`src/rtl/max_pool2x2_pkg.sv`:
```
// Shared word geometry for the pooling stage.
// 16 unsigned 8-bit lanes packed into one 128-bit word.
package max_pool2x2_pkg;

  localparam int WORD_SIZE = 128;
  localparam int DATA_SIZE = 8;
  localparam int LANES     = WORD_SIZE / DATA_SIZE;

  typedef logic [WORD_SIZE-1:0] word_t;
  typedef logic [DATA_SIZE-1:0] lane_t;

endpackage

```
`src/rtl/max_pool2x2_max_lane16.sv`:
```
// Combinational lane-wise unsigned maximum of two words.
// Used for both the horizontal and vertical pooling steps.
module max_lane16
  import max_pool2x2_pkg::*;
(
  input  logic [WORD_SIZE-1:0] a,
  input  logic [WORD_SIZE-1:0] b,
  output logic [WORD_SIZE-1:0] y
);

  lane_t la;
  lane_t lb;

  always_comb begin
    y  = '0;
    la = '0;
    lb = '0;
    for (int i = 0; i < LANES; i++) begin
      la = a[i*DATA_SIZE +: DATA_SIZE];
      lb = b[i*DATA_SIZE +: DATA_SIZE];
      y[i*DATA_SIZE +: DATA_SIZE] = (la > lb) ? la : lb;
    end
  end

endmodule

```
`src/rtl/max_pool2x2.sv`:
```
// 2x2 stride-2 max-pool over a raster stream of 16-lane words.
// Optional POOL_LAST_EN adds a row counter and the DO_last flag.
module max_pool2x2
  import max_pool2x2_pkg::*;
#(
  parameter int IMG_W  = 16,
  parameter int IMG_H  = 16,
  parameter int BUF_AW = 3
) (
  input  logic                 clk,
  input  logic                 rst,
  input  logic                 DI_valid,
  input  logic [WORD_SIZE-1:0] DI,
  output logic                 DO_valid,
  output logic [WORD_SIZE-1:0] DO
`ifdef POOL_LAST_EN
  ,
  output logic                 DO_last
`endif
);

  localparam int CW = (IMG_W > 2) ? $clog2(IMG_W) : 1;
  localparam logic [CW-1:0] COL_LAST = CW'(IMG_W - 1);

  if ((IMG_W % 2) != 0 || IMG_W < 2 ||
      (IMG_H % 2) != 0 || IMG_H < 2 ||
      (2 ** BUF_AW) < (IMG_W / 2)) begin : g_bad_cfg
    $error("max_pool2x2: bad geometry");
  end

  logic [CW-1:0]     col;
  logic              par;
  word_t             hold;
  word_t             linebuf [2**BUF_AW];
  logic [BUF_AW-1:0] addr;
  word_t             lb_rd;
  word_t             hmax;
  word_t             vmax;
  logic              col_wrap;

  assign addr     = BUF_AW'(col >> 1);
  assign lb_rd    = linebuf[addr];
  assign col_wrap = (col == COL_LAST);

  max_lane16 u_hmax (
    .a (hold),
    .b (DI),
    .y (hmax)
  );

  max_lane16 u_vmax (
    .a (hmax),
    .b (lb_rd),
    .y (vmax)
  );

  always_ff @(posedge clk) begin
    if (!rst) begin
      col      <= '0;
      par      <= 1'b0;
      hold     <= '0;
      DO       <= '0;
      DO_valid <= 1'b0;
    end else begin
      DO_valid <= 1'b0;
      if (DI_valid) begin
        col <= col_wrap ? '0 : col + CW'(1);
        if (col_wrap)
          par <= ~par;
        if (!col[0]) begin
          hold <= DI;
        end else if (par) begin
          DO       <= vmax;
          DO_valid <= 1'b1;
        end
      end
    end
  end

  // Even rows park the horizontal max; odd rows only read it back.
  always_ff @(posedge clk) begin
    if (rst && DI_valid && col[0] && !par)
      linebuf[addr] <= hmax;
  end

`ifdef POOL_LAST_EN
  localparam int RW = (IMG_H > 2) ? $clog2(IMG_H) : 1;
  localparam logic [RW-1:0] ROW_LAST = RW'(IMG_H - 1);

  logic [RW-1:0] row;

  always_ff @(posedge clk) begin
    if (!rst) begin
      row     <= '0;
      DO_last <= 1'b0;
    end else begin
      DO_last <= 1'b0;
      if (DI_valid) begin
        if (col_wrap)
          row <= (row == ROW_LAST) ? '0 : row + RW'(1);
        if (col_wrap && row == ROW_LAST)
          DO_last <= 1'b1;
      end
    end
  end
`endif

endmodule

```
`config.mk`:
```
export PLATFORM = asap7
export DESIGN_NAME = max_pool2x2
export DESIGN_NICKNAME = d
export VERILOG_FILES = /design/src/rtl/max_pool2x2_pkg.sv /design/src/rtl/max_pool2x2_max_lane16.sv /design/src/rtl/max_pool2x2.sv
export SDC_FILE = /design/constraint.sdc
export NUM_CORES = 2
export LEC_CHECK = 0
export ABC_CLOCK_PERIOD_IN_PS = 1440
export BUFFER_PORTS_ARGS = -buffer_cell BUFx4_ASAP7_75t_R
export CORE_MARGIN = 1
export CORE_UTILIZATION = 35
export CORNER = TC
export CTS_BUF_LIST = BUFx4_ASAP7_75t_R BUFx8_ASAP7_75t_R BUFx16f_ASAP7_75t_R
export DETAILED_ROUTE_END_ITERATION = 10
export PLACE_DENSITY = 0.58
export SETUP_SLACK_MARGIN = 50.0
export SKIP_CTS_REPAIR_TIMING = 1
export SKIP_LAST_GASP = 1
export SYNTH_ARGS = -nofsm -noshare
export SYNTH_HDL_FRONTEND = slang
export SYNTH_SLANG_ARGS = --single-unit
```
`constraint.sdc`:
```
# times in ps, capacitances in fF
create_clock -name clk -period 1440 [get_ports clk]
set_input_delay 288 -clock clk [delete_from_list [all_inputs] [get_ports clk]]
set_output_delay 288 -clock clk [all_outputs]
set_load 1 [all_outputs]
```
# Word level (Yosys, flattened, before mapping)
# Memory sizes are Yosys's and may differ from the RTL's. A register that Yosys moved wholly into a read port is not among the register bits.
# Index checks and enable logic that the tools add are counted.
# totals
mem_bits_rw	1024
out_inout_bits	129
wordCells	88
register_bits	262
memories	1
# op_classes
n_eq_ne	1
n_addsub	1
bitwise_logic	2
order_cmp	32
reduce_logical	8
mux	38
# memory_table
memory	words	width	rd	rd_clocked_by_memory_dff	wr	line	rtl
linebuf	8	128	1	1	1	max_pool2x2.sv:34	word_t linebuf [2**BUF_AW];
# ops
cell	n
$gt A8 B8 Y1	32
$mux W8	32
$mux W3	2
$reduce_and A3 Y1	2
$add A4 B1 Y4 const B	1
$eq A4 B4 Y1 const B	1
$mux W4	1
$reduce_and A2 Y1	2
$logic_and A1 B1 Y1	3
$mux W1	3
$not A1 Y1	2
$logic_not A1 Y1	1

# Logic depth before layout (Yosys ltp)
# depth
word_depth	5
depth_mapped	16
mapped_depth_nobuf	10

# Modules after synthesis
# From an unflattened synthesis, not the netlist that was laid out.
# unflattened
hier_cells	7894
area_unflattened_um2	990.288
# modules_own_cells
module	seq_area_each_um2	cells_per_inst	n_inst	area_each_um2
max_pool2x2	375.872	6354	1	825.826
max_lane16	0.000	770	2	82.231

# Worst setup path before layout
# No wires, ideal clock.
# synth_path
path_type	in2reg
start	input DI[78]
end	register DO[78]
setup_ps	20.0
n_path_buf	5
stages	15
arrival_ps	710.5
setup_slack_ps	709.5
cell_sequence	BUFx6f XNOR2x1 OR5x1 BUFx6f OR3x1 BUFx6f AO21x2 BUFx6f AO221x1 AOI211x1 AND5x2 AO31x2 BUFx6f AND3x1 OA31x2
# synth_between
elab_chain_len	4
# synth_rtl
item	line	rtl
start: declaration	max_pool2x2.sv:13	input logic [WORD_SIZE-1:0] DI,
$gt A8 B8 Y1	max_pool2x2_max_lane16.sv:21	y[i*DATA_SIZE +: DATA_SIZE] = (la > lb) ? la : lb;
$mux W8 (*)	max_pool2x2_max_lane16.sv:21	
$gt A8 B8 Y1	max_pool2x2_max_lane16.sv:21	
$mux W8 (*)	max_pool2x2_max_lane16.sv:21	
end signal: assignment	max_pool2x2.sv:73	DO <= vmax;
end: declaration	max_pool2x2.sv:15	output logic [WORD_SIZE-1:0] DO
# Mark *: on every way between the ends. The rest lies on a longest branch, timed or not.
# A chain may end at the register's enable or synchronous reset.

==> flow_summary.ini <==
[power]
peakVddDrop_uv = 1340
p_per_area_nw_per_um2 = 2660
p_leak_nw = 1020
power_mw = 2.82

[setup_path]
cp-end-kind = flop
path_class = flop to flop
arrival_ps = 886
start_kind = flop
required_ps = 1518
crit_path_max_fanout = 101

[synth]
syn_inst = 8260
async_flop_share = 0
synth_area_per_cell_um2 = 0.124
syn-cell-area_um2 = 1020
yosysWarnings = 1
synth-seq-cells = 1289
syn_nets = 8391
synth_cell_type_count = 44
ys.flop_type = DFFHQNx1
synth-seq-area-share = 0.368

[timing]
setup_viol_count_final = 0
relSlewSlack = 0.0551
rsz0062_at_grt = false
period_minus_slack_ps = 808
worst_pin_slew_ps = 302
finalClockSkew_ps = 12.9
finalCritPeriodShare = 0.561
drv_slew = 0
tns_ps = 0
fmax_mhz = 1240
hold_viol = 0
hold_ws_ps = 63.1

[floorplan]
dieArea_um2 = 3140
fp.dieW_um = 56.0
start_util = 0.352
die_y_um = 56.0
num_rows = 199
fp.coreArea_um2 = 2900
num_io_pins = 260

[drt]
avgRoutedWirePerCell_um = 2.77
wl_m2_um = 10500
vias = 70700
dr_wl_m3_um = 11600
post-route-drc-count = 0
m4WireLength_um = 1550
ant_nets = 0
firstDrtPassIters = 7
wl_um = 24100
initialDrtViolationCount = 1516
viasPerCell = 8.15

[finish]
n_antenna_cell = 0
final_common_cell = DFFHQNx1
layout_common_cells = 1286 x DFFHQNx1, 1106 x AO21x1, 851 x NAND2x1
drive_above_1_share = 0.315
area_growth_pct = 3.89
nNetsFinal = 8146
area.sequential_um2 = 376
finalNonFillerCells = 8677
fin_util = 0.366
multi_input_area_um2 = 561
fillers = 13400

[global_routing]
grt_use_total = 0.0885
grt_max_degree = 169
grt_pass1_vias = 63100
grt_first_pass_wirelength_um = 36000
grt_overflow = 0

[cts]
clock_path_buffers = 3
path_clk_slew_ps = 16
cts_tree = built
numCtsBuffers = 78
clk_latency_ps = 101
cts_root_buf = BUFx16f
clock_sinks = 1289
cts_max_level = 3

[place]
dp_hpwl_um = 14600
dp_cells = 8529
place.gp.congestion = 0.547
portBuffers = 259

[run_status]
outcome = finished, final reports clean

[run]
cap_viol_max_count = 0

[hold_path]
hold_class = flop to flop
[metal layers]
layer	part of all wire	track usage	up-vias
M3	0.48	0.181	3015
M6	0	0	0
M2	0.44	0.222	40000
M1	-	-	27300
M5	0.019	0.0123	0
M4	0.064	0.0142	309
M7	0	0	-
[Yosys cell counts, types with 12 or more instances]
master / n / share of area
XNOR2x1: 12 / 0.0021
OR3x1: 340 / 0.029
AOI211x1: 65 / 0.011
OR5x1: 34 / 0.0039
AO21x1: 1106 / 0.095
NOR2x1: 566 / 0.048
INVx1: 835 / 0.036
AND3x1: 47 / 0.0040
OA22x2: 29 / 0.0041
NAND3x1: 13 / 0.0020
AND4x1: 53 / 0.0053
OR2x2: 128 / 0.011
XOR2x2: 45 / 0.0071
OA31x2: 41 / 0.0088
AND5x1: 16 / 0.0018
OA21x2: 243 / 0.024
OR4x1: 54 / 0.0054
AOI22x1: 24 / 0.0034
XNOR2x2: 138 / 0.022
AO221x1: 24 / 0.0034
AND2x2: 589 / 0.050
AOI221x1: 56 / 0.011
NOR3x1: 16 / 0.0025
MAJx2: 60 / 0.0077
OA211x2: 735 / 0.084
BUFx3: 39 / 0.0033
AO211x2: 36 / 0.0082
DFFHQNx1: 1289 / 0.37
NAND2x1: 851 / 0.073
OAI21x1: 51 / 0.0058
AOI21x1: 59 / 0.0067
BUFx2: 608 / 0.043
[state kept, by name, indices dropped and copies added (netlist names), named ones only]
name / cells
par: 1
hold: 128
col: 4
DO_valid: 1
linebuf: 1024
DO: 128
[cell type report]
type	instances	area share
Timing Repair Buffer	333	0.0341
Inverter	835	0.0345
Sequential cell	1289	0.354
Tap cell	599	0.0164
Clock inverter	40	0.00456
Clock buffer	103	0.0285
Multi-Input combinational cell	5478	0.528
[worst max-delay path: stages, from the launching register on]
cell and delay (ps):
DFFHQNx3 117, BUFx3 75, BUFx10 66, BUFx24 57
OA211x2 97, INVx1 12, OA21x2 22, AO21x1 34
NOR2x1 22, OR3x1 35, NOR3x1 61, OR4x1 36
AND4x1 29
[stage by stage]
stage,cell area (µm²),worst slack [ps]
6_report,1060,632
5_1_grt,1060,629
4_1_cts,1060,674
3_5_place_dp,1020,583
3_3_place_gp,1020,591
2_1_floorplan,1020,709
[logic make-up (layout without fill, tap and decap cells)]
logic type                 after synthesis  in the layout  synth area share
AOI/OAI and AO/OA                     2514           2514             0.273
xor gates and xnor gates               195            195            0.0308
adders and majority gates               60             60           0.00770
buffers and inverters                 1493           1311            0.0839
DFF                                   1289           1289             0.368
and+or+nand+nor                       2709           2709             0.237
[worst paths after layout]
path,from,end,slack [ps],cells after the start
worst min register to register,DO[54]$_SDFFE_PN0P_,DO[54]$_SDFFE_PN0P_,63,1
worst max register to register,flop,DO[6]$_SDFFE_PN0P_,632,12
worst max-delay path,flop,DO[6]$_SDFFE_PN0P_,632,12
worst min-delay path,DO[54]$_SDFFE_PN0P_,DO[54]$_SDFFE_PN0P_,63,1
[power breakdown]
group	total [mW]	switching, mW	internal, mW
Clock	0.875	0.415	0.460
Sequential	1.24	0.0573	1.18
Combinational	0.709	0.350	0.358
Power figures use the tool's default switching activity.
